--- config.mk ---
export PLATFORM = ihp-sg13g2
export DESIGN_NAME = arm_fetch
export DESIGN_NICKNAME = d
export VERILOG_FILES = /design/src/rtl/arm_fetch.sv
export SDC_FILE = /design/constraint.sdc
export NUM_CORES = 1
export LEC_CHECK = 0
export BUFFER_PORTS_ARGS = -buffer_cell sg13g2_buf_2
export CORE_UTILIZATION = 45
export CTS_CLUSTER_SIZE = 7
export DETAILED_ROUTE_END_ITERATION = 16
export GPL_ROUTABILITY_DRIVEN = 0
export MAX_ROUTING_LAYER = Metal4
export PLACE_DENSITY_LB_ADDON = 0.15
export SYNTH_ARGS = -nofsm -noshare
export SYNTH_HDL_FRONTEND = slang
export SYNTH_SLANG_ARGS = --single-unit
--- constraint.sdc ---
create_clock -name clk -period 2.83 [get_ports clk]
set_input_delay 0.566 -clock clk [delete_from_list [all_inputs] [get_ports clk]]
set_output_delay 0.566 -clock clk [all_outputs]
set_load 0.005 [all_outputs]
--- src/rtl/arm_fetch.sv ---
// arm_fetch: PC owner, imem req/gnt/rvalid front end and in-order inst FIFO.
// Define ARM_FETCH_BYPASS_EN for a zero-latency path from imem_rdata to inst.
module arm_fetch #(
  parameter int unsigned DEPTH    = 4,
  parameter logic [31:0] RESET_PC = 32'h0040_0000
) (
  input  logic        clk,
  input  logic        rst_b,
  output logic        imem_req,
  output logic [31:0] imem_addr,
  input  logic        imem_gnt,
  input  logic        imem_rvalid,
  input  logic [31:0] imem_rdata,
  input  logic        redirect,
  input  logic [31:0] redirect_pc,
  input  logic        halt,
  output logic        inst_valid,
  output logic [31:0] inst,
  output logic [31:0] inst_pc,
  input  logic        inst_ready
);
  localparam int unsigned AW = $clog2(DEPTH);
  localparam int unsigned CW = AW + 1;
  localparam logic [CW:0] FULL = (CW+1)'(DEPTH);

  logic [31:0]   pc;
  logic [31:0]   pc_nxt;
  logic [CW-1:0] fifo_cnt;
  logic [CW-1:0] out_cnt;
  logic [CW-1:0] drop_cnt;
  logic [AW-1:0] rd_ptr;
  logic [AW-1:0] wr_ptr;
  logic          halted;
  logic [31:0]   fifo_w [DEPTH];
  logic [31:0]   fifo_a [DEPTH];

  logic        grant;
  logic        drop_live;
  logic        resp_drop;
  logic        resp_out;
  logic        resp_keep;
  logic        head_valid;
  logic        byp;
  logic        push;
  logic        pop;
  logic [31:0] resp_addr;
  logic [CW:0] credit;
  logic        unused_ok;

  assign unused_ok = ^redirect_pc[1:0];

  assign credit    = {1'b0, fifo_cnt} + {1'b0, out_cnt};
  assign imem_req  = !halted && !redirect && (credit < FULL);
  assign imem_addr = pc;
  assign grant     = imem_req && imem_gnt;

  assign drop_live = drop_cnt != '0;
  assign resp_drop = imem_rvalid && drop_live;
  assign resp_out  = imem_rvalid && !drop_live;
  assign resp_keep = resp_out && !redirect;

  // Outstanding live requests are the last out_cnt words below pc.
  assign resp_addr = pc - 32'({out_cnt, 2'b00});

  assign head_valid = fifo_cnt != '0;

`ifdef ARM_FETCH_BYPASS_EN
  assign byp = !head_valid && resp_keep;
`else
  assign byp = 1'b0;
`endif

  assign inst_valid = head_valid || byp;
  assign inst       = byp ? imem_rdata : fifo_w[rd_ptr];
  assign inst_pc    = byp ? resp_addr : fifo_a[rd_ptr];

  assign pop  = head_valid && inst_ready;
  assign push = resp_keep && !(byp && inst_ready);

  always_comb begin
    pc_nxt = pc;
    unique case (1'b1)
      redirect: pc_nxt = {redirect_pc[31:2], 2'b00};
      grant:    pc_nxt = pc + 32'd4;
      default:  pc_nxt = pc;
    endcase
  end

  always_ff @(posedge clk or negedge rst_b) begin
    if (!rst_b) begin
      pc       <= RESET_PC;
      out_cnt  <= '0;
      drop_cnt <= '0;
      halted   <= 1'b0;
    end else begin
      pc     <= pc_nxt;
      halted <= halted || halt;
      if (redirect) begin
        out_cnt  <= '0;
        drop_cnt <= drop_cnt + out_cnt + CW'(grant)
                    - CW'(imem_rvalid);
      end else begin
        out_cnt  <= out_cnt + CW'(grant) - CW'(resp_out);
        drop_cnt <= drop_cnt - CW'(resp_drop);
      end
    end
  end

  always_ff @(posedge clk or negedge rst_b) begin
    if (!rst_b) begin
      rd_ptr   <= '0;
      wr_ptr   <= '0;
      fifo_cnt <= '0;
      for (int i = 0; i < DEPTH; i++) begin
        fifo_w[i] <= '0;
        fifo_a[i] <= '0;
      end
    end else if (redirect) begin
      wr_ptr   <= rd_ptr;
      fifo_cnt <= '0;
    end else begin
      if (push) begin
        fifo_w[wr_ptr] <= imem_rdata;
        fifo_a[wr_ptr] <= resp_addr;
        wr_ptr         <= wr_ptr + AW'(1);
      end
      if (pop) begin
        rd_ptr <= rd_ptr + AW'(1);
      end
      fifo_cnt <= fifo_cnt + CW'(push) - CW'(pop);
    end
  end

endmodule

--- ihp-sg13g2_excerpts/config.mk ---
# Excerpt of ihp-sg13g2/config.mk
# The design's config.mk overrides what is set with ?=.
export DONT_USE_CELLS += \
sg13g2_lgcp_1 \
sg13g2_sighold \
sg13g2_slgcp_1 \
sg13g2_dfrbp_2
export MIN_ROUTING_LAYER    ?= Metal2
export MAX_ROUTING_LAYER    ?= Metal5
--- ihp-sg13g2_excerpts/tech.lef ---
# Excerpt of ihp-sg13g2/lef/sg13g2_tech.lef
LAYER Metal2
  TYPE ROUTING ;
  DIRECTION VERTICAL ;
  PITCH 0.48 ;
  WIDTH 0.20 ;
END Metal2
LAYER Metal3
  TYPE ROUTING ;
  DIRECTION HORIZONTAL ;
  PITCH 0.42 ;
  WIDTH 0.20 ;
END Metal3
LAYER Metal4
  TYPE ROUTING ;
  DIRECTION VERTICAL ;
  PITCH 0.48 ;
  WIDTH 0.20 ;
END Metal4
LAYER Metal5
  TYPE ROUTING ;
  DIRECTION HORIZONTAL ;
  PITCH 0.42 ;
  WIDTH 0.20 ;
END Metal5
# Excerpt of ihp-sg13g2/lef/sg13g2_stdcell.lef
SITE CoreSite
  CLASS CORE ;
  SIZE 0.48 BY 3.78 ;
END CoreSite
--- ihp-sg13g2_excerpts/setRC.tcl ---
# Excerpt of ihp-sg13g2/setRC.tcl
# kohm/um and pF/um, for estimates until the routed wires are extracted.
set_layer_rc -layer Metal2 -resistance 2.53519E-03 -capacitance 1.69121E-04
set_layer_rc -layer Metal3 -resistance 1.54329E-03 -capacitance 1.82832E-04
set_layer_rc -layer Metal4 -resistance 6.31424E-04 -capacitance 1.66454E-04
set_layer_rc -layer Metal5 -resistance 6.84051E-04 -capacitance 8.57431E-05
set_wire_rc -signal -resistance 2.07259E-03 -capacitance 1.73072E-04
set_wire_rc -clock -resistance 2.48603E-03 -capacitance 1.44812E-04
--- ihp-sg13g2_excerpts/cells.lib ---
/* Excerpt of the cell library that the flow read, with its values unchanged. It holds, for a
   selection of cell families, the type with the most total area after synthesis of run 1. It also
   covers part of the worst setup path after synthesis of run 1. Delay tables are given for some
   arcs of that path. Of an arc's conditions, only those that set its delay on the path are kept.
   Everything else is left out. */
/* ihp-sg13g2/lib/sg13g2_stdcell_typ_1p20V_25C.lib */
library (sg13g2_stdcell_typ_1p20V_25C) {
  delay_model : table_lookup;
  capacitive_load_unit (1,pf);
  leakage_power_unit : "1pW";
  time_unit : "1ns";
  voltage_unit : "1V";
  nom_temperature : 25;
  nom_voltage : 1.2;
  operating_conditions (sg13g2_stdcell_typ_1p20V_25C) {
    process : 1;
    temperature : 25;
    voltage : 1.2;
  }
  lu_table_template (TIMING_DELAY_7x7ds1) {
    variable_1 : input_net_transition;
    variable_2 : total_output_net_capacitance;
  }
  cell (sg13g2_buf_1) {
    area : 7.2576;
    pin (X) {
      direction : "output";
      function : "A";
      max_capacitance : 0.3;
      timing () {
        related_pin : "A";
        timing_sense : positive_unate;
        timing_type : combinational;
        cell_rise (TIMING_DELAY_7x7ds1) {
          index_1 ("0.0186, 0.0966, 0.174, 0.3294, 0.6408, 1.263, 2.5074");
          index_2 ("0.001, 0.0234, 0.039, 0.0648, 0.108, 0.18, 0.3");
          values ( \
            "0.0497009, 0.115315, 0.158891, 0.230819, 0.350969, 0.551218, 0.884669", \
            "0.0829743, 0.149228, 0.192875, 0.26469, 0.385024, 0.585176, 0.91895", \
            "0.103788, 0.170779, 0.214343, 0.286279, 0.406452, 0.606907, 0.940268", \
            "0.132908, 0.202704, 0.246186, 0.317797, 0.437829, 0.63809, 0.971759", \
            "0.172056, 0.249008, 0.292117, 0.363637, 0.483223, 0.683356, 1.01661", \
            "0.224761, 0.315172, 0.358203, 0.429152, 0.5489, 0.747993, 1.08054", \
            "0.295565, 0.406667, 0.45348, 0.525325, 0.64542, 0.845755, 1.1786" \
          );
        }
      }
    }
    pin (A) {
      direction : "input";
      capacitance : 0.00226339;
      rise_capacitance : 0.00229273;
      fall_capacitance : 0.00223405;
    }
  }
  cell (sg13g2_dfrbpq_1) {
    area : 48.9888;
    cell_leakage_power : 510.516;
    pin (Q) {
      direction : "output";
      function : "IQ";
      max_capacitance : 0.3;
    }
    pin (CLK) {
      direction : "input";
      capacitance : 0.00276968;
      rise_capacitance : 0.00296935;
      fall_capacitance : 0.00253673;
    }
    pin (D) {
      direction : "input";
      capacitance : 0.00141962;
      rise_capacitance : 0.00140953;
      fall_capacitance : 0.00142972;
    }
    pin (RESET_B) {
      direction : "input";
      capacitance : 0.00508666;
      rise_capacitance : 0.00509659;
      fall_capacitance : 0.00507838;
    }
    ff (IQ,IQN) {
      clear : "RESET_B'";
      clocked_on : "CLK";
      next_state : "D";
    }
  }
  cell (sg13g2_mux2_1) {
    area : 18.144;
    cell_leakage_power : 246.339;
    pin (X) {
      direction : "output";
      function : "(!S*A0)+(S*A1)";
      max_capacitance : 0.3;
    }
    pin (A0) {
      direction : "input";
      capacitance : 0.00278055;
      rise_capacitance : 0.00282301;
      fall_capacitance : 0.00273808;
    }
    pin (A1) {
      direction : "input";
      capacitance : 0.00288461;
      rise_capacitance : 0.0029269;
      fall_capacitance : 0.00284232;
    }
    pin (S) {
      direction : "input";
      capacitance : 0.00505031;
      rise_capacitance : 0.00509659;
      fall_capacitance : 0.00500403;
    }
  }
  cell (sg13g2_mux4_1) {
    area : 38.1024;
    pin (X) {
      direction : "output";
      function : "(A0*(!S0*!S1))+(A1*(S0*!S1))+(A2*(!S0*S1))+(A3*(S0*S1))";
      max_capacitance : 0.3;
      timing () {
        related_pin : "S0";
        timing_sense : negative_unate;
        timing_type : combinational;
        when : "(A2 * !A3 * S1)";
        cell_fall (TIMING_DELAY_7x7ds1) {
          index_1 ("0.0186, 0.0966, 0.174, 0.3294, 0.6408, 1.263, 2.5074");
          index_2 ("0.001, 0.0234, 0.039, 0.0648, 0.108, 0.18, 0.3");
          values ( \
            "0.194835, 0.275779, 0.316005, 0.376246, 0.473544, 0.633285, 0.898353", \
            "0.234428, 0.315231, 0.355565, 0.416041, 0.513167, 0.672991, 0.938279", \
            "0.259685, 0.3404, 0.380296, 0.440952, 0.538142, 0.697789, 0.963171", \
            "0.296848, 0.377372, 0.417106, 0.477745, 0.574825, 0.734406, 0.999884", \
            "0.352369, 0.433161, 0.472763, 0.533236, 0.630368, 0.789764, 1.05485", \
            "0.432988, 0.514317, 0.554269, 0.61458, 0.711835, 0.871289, 1.13639", \
            "0.545097, 0.628162, 0.66899, 0.729649, 0.827378, 0.987331, 1.25271" \
          );
        }
      }
    }
    pin (A0) {
      direction : "input";
      capacitance : 0.0027824;
      rise_capacitance : 0.00282588;
      fall_capacitance : 0.00273892;
    }
    pin (A1) {
      direction : "input";
      capacitance : 0.00275974;
      rise_capacitance : 0.00280055;
      fall_capacitance : 0.00271894;
    }
    pin (A2) {
      direction : "input";
      capacitance : 0.00278105;
      rise_capacitance : 0.0028228;
      fall_capacitance : 0.0027393;
    }
    pin (A3) {
      direction : "input";
      capacitance : 0.00284281;
      rise_capacitance : 0.00288339;
      fall_capacitance : 0.00280222;
    }
    pin (S0) {
      direction : "input";
      capacitance : 0.00824878;
      rise_capacitance : 0.00983066;
      fall_capacitance : 0.0066669;
    }
    pin (S1) {
      direction : "input";
      capacitance : 0.00501805;
      rise_capacitance : 0.0050733;
      fall_capacitance : 0.0049628;
    }
  }
  cell (sg13g2_nor2_1) {
    area : 7.2576;
    cell_leakage_power : 82.9235;
    pin (Y) {
      direction : "output";
      function : "!(A+B)";
      max_capacitance : 0.3;
    }
    pin (A) {
      direction : "input";
      capacitance : 0.00304068;
      rise_capacitance : 0.00301218;
      fall_capacitance : 0.00306918;
    }
    pin (B) {
      direction : "input";
      capacitance : 0.00291906;
      rise_capacitance : 0.00299277;
      fall_capacitance : 0.00284534;
    }
  }
}
## Cells and area after synthesis of run 1, for the excerpt's cell types

Cells by type:

| cell type | count | area (um2) |
|---|---|---|
| dfrbpq_1 | 292 | 14304.7 |
| mux2_1 | 170 | 3084.5 |
| mux4_1 | 62 | 2362.3 |
| nor2_1 | 84 | 609.6 |
| buf_1 | 63 | 457.2 |
| other types (34) | 448 | 4699.0 |
| all cells | 1119 | 25517.5 |

## Cell delays on the worst setup path before layout of run 1

Ideal clock, no wire load.

- Kind: reg-to-output
- Clock arrival at the launching flip-flop: 0.0000 ns

Arc by arc:

| cell type | arc | transitions | input transition (ns) | fanout | output load (pF) | arc delay (ns) |
|---|---|---|---|---|---|---|
| dfrbpq_1 | CLK -> Q | rise -> rise | 0.0000 | 1 | 0.0023 | 0.1511 |
| buf_1 | A -> X | rise -> rise | 0.0221 | 2 | 0.0046 | 0.0617 |
| buf_1 | A -> X | rise -> rise | 0.0292 | 10 | 0.0606 | 0.2238 |
| buf_1 | A -> X | rise -> rise | 0.2539 | 10 | 0.0983 | 0.3956 |
| mux4_1 | S0 -> X | rise -> fall | 0.4064 | 1 | 0.0050 | 0.3250 |

- Arrival time: 1.1572 ns
- Required time: 2.2640 ns
- Path slack: 1.1068 ns

==> summary by stage, run 1 <==
Status
The flow ran to the end, and the final reports show no timing, DRC or antenna violations.

Die
The number of tap instances is 0. The die outline width is 273.1 microns. The floorplan has between 60 and 70 rows.

The initial standard-cell utilization of the core is 45.83%. The die covers around 0.075 sq mm. The die is roughly 270 microns tall. The floorplan core area is 0.05568 sq mm. The count of boundary I/O pins is 169.

Synthesis
The dominant synthesized flop cell is sg13g2_dfrbpq_1. The combined area of all synthesized cells is 0.02552 sq mm. The part of the Yosys area used for sequential elements is 56.06%.

The distinct cell type count of the synthesized netlist is 39. The total of warnings raised by yosys is 1. The number of register bits inferred by synthesis is just under 300. The gate count of the mapped netlist is approximately 1100. After synthesis, the mean cell area works out to around 23 sq um.

Min path
The origin of the worst min-delay path is fifo_a[85]$_DFFE_PN0P_. The cell depth of the worst hold path is 2. The worst hold path terminates at fifo_a[85]$_DFFE_PN0P_. The path category of the worst min-delay check is flip-flop to flip-flop.

STA
The final setup violation count is 0. The clock period minus final worst setup slack is 2.179 ns. After layout, the worst path uses 76.99% of the clock period. The number of max-fanout violations in the final report is 0. Setup repair after global routing left no endpoint under its margin. At the pin with the least slew margin, the transition time is 0.4379 ns. The setup slack of the critical path after layout is roughly 0.65 ns. The sum of negative setup slack is 0 ns. The number of hold violations in the final report was 0. For this run, the top clock speed supported by timing is 459.0 MHz. The worst relative slew slack is 82.54%. The setup clock skew after layout is 0.009117 ns. The max-slew violation count is 0.

Critical path
The sum of buffers and inverters on the critical path is 3. In this run the worst path has a maximum fanout of 8. The critical path's largest stage delay is ~0.37 ns. The required time at the worst-slack endpoint is ~2.3 ns. For the worst flop-to-flop path, the logic depth is 8. The setup check on the worst reg-to-reg path leaves a slack of around 0.93 ns. The data arrival time of the worst path is between 1.5 and 2 ns.

The critical path goes through buf_2 -> buf_1 -> mux4_1 -> buf_2. The endpoint identified for the worst register-to-register timing path is fifo_a[115]$_DFFE_PN0P_. The cell with the biggest individual delay on the critical path is sg13g2_dfrbpq_1. The category of the worst setup path launch point is a flip-flop. The critical path's top delay family is buffers and inverters. The worst flop-to-flop path startpoint is drop_cnt[0]$_DFF_PN0_. The worst setup path is of the flip-flop to output pin kind. In this design, the critical path's most frequently occurring cell is sg13g2_buf_2. The endpoint class of the critical path is an output pin.

Power
Dividing total power by cell area gives a power density of about 520 mW/mm^2. The analysis attributes to cell leakage a power of 1850 nW. The maximum VDD drop is around 7 mV.

Finish
The multi-input logic area is 0.01002 sq mm. Measured on the finished design, the core utilization comes to approximately 53%. Summing all flip-flop and latch instances after layout gives 0.01430 sq mm. Once layout is complete, the cells apart from fillers number 1395.

Relative to the synthesized area, the layout overhead comes to 15.61%. The fraction of layout instances using a drive strength above 1 is 18.64%. The final-layout fill cell count is 2917. The number of antenna repair diodes is 0. The library cells used most frequently in the layout, excluding fill and tap cells, are sg13g2_dfrbpq_1, sg13g2_buf_2, sg13g2_mux2_1.

The library cell used most frequently in the layout, excluding fill and tap cells, is sg13g2_dfrbpq_1. The final layout contains 1461 nets.

Place
The count of buffers added on input and output ports is 162. The pre-CTS worst setup slack is 0.4426 ns. The placed cell count is 1337.

The half-perimeter wire length after placement is 36.09 mm.

Clocking
After clock tree synthesis, the setup repair step added 0 buffers. The post-cts repair resize count is 0. The root buffer cell is sg13g2_buf_8. The clock-pin slew on the worst setup and hold paths is about 0.02 ns. The clock tree synthesis step divided the H-tree into 3 levels. The count of hold buffers inserted by post-cts repair is 0. The insertion delay of the later-clocked pin in the worst-skew pair is 0.32 ns. CTS saw roughly 300 sinks. Buffers inserted during clock tree synthesis total 51.

TritonCTS built the clock tree. The clock passes through at most 3 buffers.

Detailed routing
The total DRC errors in the routed layout is 0. The detailed-route wire length is 47.73 mm. The number of iterations in the first detailed-routing pass is 4. In this run the remaining antenna-violating nets after routing total 0. The wire length per cell is 34.22 microns. The via count of the routed design is 9354.

In the routed layout, each cell is associated on average with a via count of 6.705. The initial DRC count is 427.

Global routing
The initial antenna violation count is 0. The maximum number of pins on one net before global-route repair is 9. The total track usage is 11.45%. The number of global-route vias before repair was 10331. The first-pass GRT wire length is 73.04 mm. The remaining global-route overflow is 0.

Job
Across the run, the number of max-cap violations was 0.
==> Yosys cell counts (3+ instances only) <==
cell type,instances,share of area [%]
sg13g2_a21oi_1,59,2.1
sg13g2_nor4_1,5,0.21
sg13g2_buf_2,13,0.46
sg13g2_or2_1,4,0.14
sg13g2_xnor2_1,31,1.8
sg13g2_and2_1,8,0.28
sg13g2_o21ai_1,65,2.3
sg13g2_inv_1,22,0.47
sg13g2_nand3b_1,6,0.30
sg13g2_mux4_1,62,9.3
sg13g2_nand2b_1,10,0.36
sg13g2_buf_4,8,0.46
sg13g2_nand2_1,79,2.2
sg13g2_buf_1,63,1.8
sg13g2_a22oi_1,7,0.30
sg13g2_buf_8,14,1.3
sg13g2_dfrbpq_1,292,56
sg13g2_and3_1,7,0.35
sg13g2_a221oi_1,11,0.63
sg13g2_xor2_1,12,0.68
sg13g2_nor4_2,5,0.43
sg13g2_a21o_1,5,0.25
sg13g2_nor2b_1,11,0.39
sg13g2_nor3_1,19,0.68
sg13g2_mux2_1,170,12
sg13g2_nor3_2,7,0.45
sg13g2_nand4_1,3,0.13
sg13g2_nor2_1,84,2.4
sg13g2_nand3_1,17,0.60
sg13g2_or4_1,3,0.17
sg13g2_or3_1,6,0.30
==> sequential cells by signal, indices dropped and copies added, names as in the netlist <==
name / cells
imem_addr: 30
fifo_cnt: 3
fifo_w: 128
rd_ptr: 2
drop_cnt: 3
out_cnt: 3
wr_ptr: 2
fifo_a: 120
halted: 1
==> stage by stage <==
stage / hold WS (ns) / total power, mW / cell area, sq um
2_1_floorplan: 0.2622 / 10.30 / 25540
3_3_place_gp: 0.2728 / 11.41 / 27110
3_5_place_dp: 0.2763 / 11.47 / 27110
4_1_cts: 0.2837 / 15.46 / 29500
5_1_grt: 0.2941 / 15.96 / 29500
6_report: 0.2813 / 15.35 / 29500
==> worst max-delay path by stage <==
stage	slack, ns	from	cells past startpoint	endpoint
after global routing	0.52	rd_ptr[0]$_DFFE_PN0P_	4	inst[21]
after detailed placement	0.44	imem_rvalid	9	fifo_a[115]$_DFFE_PN0P_
final	0.65	rd_ptr[0]$_DFFE_PN0P_	4	inst[21]
after global placement	0.48	imem_rvalid	9	fifo_a[115]$_DFFE_PN0P_
after floorplan	1.11	rd_ptr[0]$_DFFE_PN0P_	4	inst[13]
after CTS	0.60	rd_ptr[0]$_DFFE_PN0P_	4	inst[30]
==> final cells by class <==
cell class / count / share of cell area [%]
clock buffer: 57 / 8.100
clock inverter: 1 / 0.02460
inverter: 22 / 0.4059
multi-input combinational: 705 / 33.96
sequential: 292 / 48.49
tie: 4 / 0.09840
timing repair buffer: 314 / 8.924
==> where the power goes <==
group          internal (mW)  switching [mW]
combinational           2.06            1.24
sequential              7.53           0.540
clock                   2.68            1.30
total                   12.3            3.08
==> tightest hold or removal path, stage by stage, from the launching register on <==
cell and delay (ns):
sg13g2_dfrbpq_1 0.17, sg13g2_nand2_1 0.03, sg13g2_o21ai_1 0.04
==> layer usage <==
metal   part of all wire, %  routed length, microns  global-route usage (%)
Metal4                  1.0                     499                       0
Metal2                   49                   23590                   18.77
Metal3                   50                   23640                   14.75
Metal5                    0                       0                       -
==> logic make-up after synthesis <==
group | synth area share (%)
other | 0.02844
multiplexers | 21.35
AO/OA/AOI/OAI | 5.581
buffers and inverters | 4.650
XOR/XNOR | 2.446
AND/OR/NAND/NOR | 9.891
flip-flops | 56.06
No activity file was read; power rests on OpenSTA's default activity.
==> run 2: changes to the inputs <==
clock period = 1.99 ns   (was 2.83 ns; I/O delays follow)
==> run 2 against run 1 <==
Effect of this change: die area did not move; first-iteration DRC count decreased by 5.6%; combinational power grew 44%; sequential power increased by 43%; design area rose by 0.95%; via count shrank 0.57%; hold slack got worse by 0.058 ns; non-clock buffer count rose by 17; clock skew shrank 0.0025 ns; routed wire length is 1.2% higher; critical endpoint is now inst[13].
==> summary by stage, run 2 (same netlist as run 1, synthesis figures left out) <==
STA
The worst-margin pin slew is between 0.3 and 0.4 ns. The number of max-fanout violations in the final report is 0. Setup total negative slack on the finished layout was measured at 0 ns. Setup violations remaining at the end of the flow were counted as 0.

Once routing completed, OpenROAD measured the worst setup slack at 0.1577 ns. The clock period minus final worst setup slack is 1.832 ns. The worst pin sits at a relative slew slack of 85.70%. The post-route clock period utilization is between 90% and 100%. The max-slew violation count is 0. Setup repair after global routing left no endpoint under its margin. The number of hold violations in the final report is 0. The setup clock skew after layout is 0.006637 ns. The maximum clock frequency is 545.8 MHz.

Detailed routing
The final route contains a little over 9000 vias. The number of iterations in the first detailed-routing pass is 4. The initial DRC count is between 400 and 500.

The wire length per cell is 34.21 microns. After detailed routing, the total wire length is between 40 and 50 mm. The total DRC errors in the routed layout is 0.

The count of nets left with antenna violations once routing finished came out at 0. The average via count per standard cell is approximately 6.6.

Min path
The worst hold path belongs to the class primary input to flip-flop.

Finish
The final-layout fill cell count is 2893. The cell area after layout is just under 0.03 sq mm. The number of antenna diodes in the final layout is 0. Once layout is complete, the utilization of the core stands at 53.48%. The flip-flop count of the largest register after layout is 128. Cells with a size suffix above 1 make up between 15 and 20% of the layout.

In the layout the commonest cells are sg13g2_dfrbpq_1, sg13g2_buf_2, sg13g2_mux2_1. Leaving out fill and tap cells, the most frequent cell in the layout is sg13g2_dfrbpq_1. The final layout net count is 1478. The multi-input combinational cells in the finished layout cover a total of 0.01002 sq mm. The count of cells in the finished layout, fillers not included, comes to 1412. From synthesis to final layout, the design area changed by 16.71%.

The largest register by flop count is fifo_w. The register area is 0.01430 sq mm.

Global routing
The total track usage is between 10% and 20%. The first global-routing pass estimated 73.80 mm of wire. The number of global-route vias before repair came to 10310. The maximum number of pins on one net before global-route repair is 9. The initial antenna violation count came to 0. The remaining global-route overflow is 0.

Place
Port buffering added 162 buffers. The placed instances occupy a cell area of 0.02738 sq mm. Timing analysis after detailed placement gives a worst setup slack of 0.1583 ns. Summed over all nets, the half-perimeter wirelength after detailed placement is around 37 mm. Once placement completed, the tool counted placed cells totaling between 1000 and 1500.

Status
The flow ran to the end, and the final reports show no timing, DRC or antenna violations.

Die
The standard-cell row count is 62. The initial standard-cell utilization of the core is 45.83%. During tapcell insertion the tool placed 0 well taps. The floorplan step set the die height to 273.1 microns.

The floorplan core area is 0.05568 sq mm. In this run the horizontal extent of the chip is 273.1 microns. The die area is 0.07460 sq mm.

The count of boundary I/O pins is 169.

Clocking
For the worst-skew pair, the clock arrives at the later sink with an insertion delay of ~0.32 ns. TritonCTS built the clock tree. Once the clock tree was built, the resizer swapped 0 gates to a different size. The clock-pin slew on the worst setup and hold paths is 0.02 ns. The root buffer cell is sg13g2_buf_8.

Post-CTS timing repair inserted 0 buffers for setup. The number of clock sinks is 292. The depth of the CTS H-tree is 3. The number of buffers on the longest clock path is 3. Buffers inserted during clock tree synthesis total between 50 and 60.

After clock tree synthesis, the flow added hold-fix buffers numbering 0.

Critical path
The cell with the biggest individual delay on the critical path is sg13g2_dfrbpq_1. For this run, the slowest stage of the critical path takes between 0.3 and 0.4 ns. The highest net fanout along the worst path is 8. The setup path with the least slack is of type flip-flop to output pin. The data arrival time of the worst path is approximately 1.4 ns. Counting stages on the worst path, the most repeated cell is sg13g2_buf_1. The critical path goes through buf_1 -> buf_1 -> mux4_1 -> buf_2. The endpoint class of the critical path is an output pin. The required time at the worst-slack endpoint is 1.59 ns. The category of the worst setup path launch point is a flip-flop.

Power
The maximum VDD drop is 10.29 mV. For this design the ratio of total power to cell area is 734.0 mW/mm^2. The analysis attributes to cell leakage a power of between 1500 and 2000 nW.

Job
The number of max-capacitance violations reported is 0.
run 2: cell type report:
type,instances,area share [%]
Tie cell,4,0.09748
Inverter,22,0.4021
Clock buffer,57,8.024
Sequential cell,292,48.03
Clock inverter,1,0.02437
Timing Repair Buffer,331,9.778
Multi-Input combinational cell,705,33.64
run 2: worst paths after layout:
path	from	endpoint	slack [ns]	cells past startpoint
max reg2reg	imem_addr[9]$_DFFE_PN0P_	fifo_a[27]$_DFFE_PN0P_	0.19	7
min	redirect_pc[22]	imem_addr[22]$_DFFE_PN1P_	0.22	2
min reg2reg	fifo_a[11]$_DFFE_PN0P_	fifo_a[11]$_DFFE_PN0P_	0.28	2
max in group asynchronous	rst_b	fifo_a[105]$_DFFE_PN0P_	0.97	4
max	rd_ptr[1]$_DFFE_PN0P_	inst[13]	0.16	4
min in group asynchronous	rst_b	rd_ptr[0]$_DFFE_PN0P_	0.45	2
run 2: layer usage:
metal	vias to the layer above	part of all wire (%)	track usage, %	routed length, microns
Metal5	-	0	-	0
Metal4	0	0.82	0	397
Metal3	60	48	14.56	23180
Metal2	4380	51	19.55	24730
Metal1	4861	-	-	-
run 2: critical path, delay by kind of cell (launching register included):
family	cells	cell delay (ns)
buffers and inverters	3	0.59
DFF	1	0.32
muxes	1	0.19
run 2: power by group:
part / switching (mW) / total (mW) / internal [mW]
sequential: 0.756 / 11.5 / 10.7
combinational: 1.78 / 4.75 / 2.97
clock: 1.83 / 5.64 / 3.81
run 2: per-stage QoR:
step                      hold slack (ns)  power (mW)
after floorplan                    0.2622       14.65
after CTS                          0.1975       22.04
after detailed placement           0.2761       16.37
after global placement             0.2724       16.29
after global routing               0.1870       22.75
final                              0.2234       21.86
==> run 3: changes to the inputs <==
MAX_ROUTING_LAYER = default   (was Metal4)
==> run 3 against run 2 <==
Effect of this change: via count about the same; design area unchanged; register-to-register slack barely moved; die area is the same; non-clock buffer count unchanged; hold slack hardly changed; largest power group unchanged.
==> summary by stage, run 3 (same netlist as run 1, synthesis figures left out) <==
Status
The flow ran to the end, and the final reports show no timing, DRC or antenna violations.

STA
The max-slew violation count is 0. The number of max-fanout violations in the final report is 0. The maximum clock frequency is 545.9 MHz. The number of hold violations in the final report is 0.

The worst relative slew slack is 85.52%. Setup repair after global routing left no endpoint under its margin. The worst path in the final design needs a cycle of approximately 1.8 ns, including I/O delays and setup.

The post-route clock period utilization is 92.05%. The setup clock skew after layout is between 0.007 and 0.008 ns. The final setup violation count is 0. The sum of negative setup slack is 0 ns. The worst-margin pin slew is 0.3630 ns.

Finish
Of the cells placed in the final design, the portion with a size suffix greater than 1 is slightly below 20%. Registers take 0.01430 sq mm. The number of antenna diodes in the final layout is 0.

The library cells used most frequently in the layout, excluding fill and tap cells, are sg13g2_dfrbpq_1, sg13g2_buf_2, sg13g2_mux2_1. Summing all multi-input logic gate instances after layout gives 0.01002 sq mm. From synthesis to final layout, the design area changed by 16.71%. The final layout net count is between 1000 and 1500. Leaving out fill and tap cells, the most frequent cell in the layout is sg13g2_dfrbpq_1.

The register with the most flip-flops in the layout has 128 of them. The largest register by flop count is fifo_w. Once layout is done, the placed cells without fillers occupy 0.02978 sq mm.

The final-layout fill cell count is 2893.

Power
The power per cell area is 734.0 mW/mm^2. For this design the static power due to leakage is roughly 1800 nW. The maximum VDD drop is 10.19 mV.

Global routing
The total track usage is 8.425%. The total overflow left after global routing is 0. The maximum number of pins on one net before global-route repair is 9. The number of global-route vias before repair came to 10274.

The first-pass GRT wire length is 73.84 mm. The initial antenna violation count is 0.

Clocking
The number of setup buffers added after CTS is 0. The clock buffer count from CTS is between 50 and 60. The clock tree synthesis step divided the H-tree into 3 levels.

The number of buffers on the longest clock path is 3. Clock-pin slew was measured on the worst setup and hold paths at 0.02 ns. TritonCTS built the clock tree. The number of hold buffers added after CTS was 0. For the worst-skew pair, the clock arrives at the later sink with an insertion delay of 0.32 ns. The post-cts repair resize count is 0. The tree is rooted in a sg13g2_buf_8. For this design, the sink count on the clock tree is 292.

Die
The chip height is 273.1 microns. The core region is about 0.056 sq mm. The initial utilization of the core area, before any placement, comes to 45.83%. The count of boundary I/O pins is 169.

The die area is approximately 0.075 sq mm. From left edge to right edge, the die measures 273.1 microns. The standard-cell row count is 62. The number of tap instances is 0.

Place
The half-perimeter wire length after placement is 36.69 mm. The number of port buffers is 162. The placed cell area is about 0.027 sq mm.

Critical path
The number of cell instances on the worst register-to-register path is 7. The worst setup path is captured at an output pin. The classification of the worst setup path is flip-flop to output pin. The setup slack of the worst register-to-register path is 0.19 ns. The worst register-to-register path begins at imem_addr[9]$_DFFE_PN0P_. The data arrival time of the worst path is 1.43 ns. The endpoint of the worst-slack reg-to-reg timing path is fifo_a[27]$_DFFE_PN0P_.

The worst setup path is launched from a flip-flop. Of all nets on the critical path, the largest fanout is 8. The critical path launch point is rd_ptr[0]$_DFFE_PN0P_. The required time at the worst-slack endpoint is 1.59 ns.

Detailed routing
Using the TritonRoute via totals, the vias-per-cell ratio works out to 6.591. The number of routed nets with antenna violations is 0. The initial DRC count is between 300 and 400. After detailed routing, the average wire length per cell comes to 34.19 microns. The routed design has 48.28 mm of wire. The total DRC errors in the routed layout is 0. The detailed router placed 9306 vias in this run.

The pre-antenna-repair detailed-routing pass consisted of 6 iterations.

Min path
The cell depth of the worst hold path is 2. In this run the worst hold path is classified as primary input to flip-flop. The path with the worst hold slack has its endpoint at imem_addr[22]$_DFFE_PN1P_.

In this run the most critical hold path is launched from redirect_pc[22].

Job
The tool flagged a number of max-cap violations equal to 0.
[run 3: report_power, final]
group | total (mW) | internal, mW | switching (mW)
Sequential | 11.5 | 10.7 | 0.755
Combinational | 4.75 | 2.97 | 1.78
Clock | 5.64 | 3.81 | 1.83
Total | 21.9 | 17.5 | 4.36
[run 3: per-stage QoR]
step	setup slack (ns)	hold WS, ns	power [mW]	cells	utilization (%)
global route	0.003388	0.1861	22.75	1412	53.48
floorplan	0.4348	0.2622	14.65	1122	-
detailed placement	0.1583	0.2761	16.37	1354	49.18
finish	0.1582	0.2239	21.86	1412	53.48
CTS	0.1012	0.1975	22.04	1412	53.48
global placement	0.1738	0.2724	16.29	1354	49.18
[run 3: routing by layer]
layer / track usage, % / wire [microns] / vias to the layer above
Metal1: - / - / 4869
Metal2: 19.55 / 24550 / 4361
Metal3: 14.58 / 23170 / 74
Metal4: 0 / 537 / 2
Metal5: 0 / 14 / -
[run 3: final cells by class]
cell class,instances,share of cell area (%)
tie cells,4,0.09748
clock buffers,57,8.024
multi-input cells,705,33.64
clock inverters,1,0.02437
inverters,22,0.4021
repair buffers,331,9.778
flip-flops and latches,292,48.03
[run 3: critical path, cell delays in order, from the launching register on]
cell,delay (ns)
sg13g2_dfrbpq_1,0.36
sg13g2_buf_8,0.17
sg13g2_buf_2,0.21
sg13g2_mux4_1,0.28
sg13g2_buf_2,0.09
[run 3: how the worst max path moves through the flow]
stage / to / cells past startpoint / slack [ns]
2_1_floorplan: inst[13] / 4 / 0.43
3_3_place_gp: fifo_w[50]$_DFFE_PN0P_ / 7 / 0.17
3_5_place_dp: fifo_w[43]$_DFFE_PN0P_ / 7 / 0.16
4_1_cts: inst[16] / 4 / 0.10
5_1_grt: inst[3] / 4 / 0.003
6_report: inst[13] / 4 / 0.16
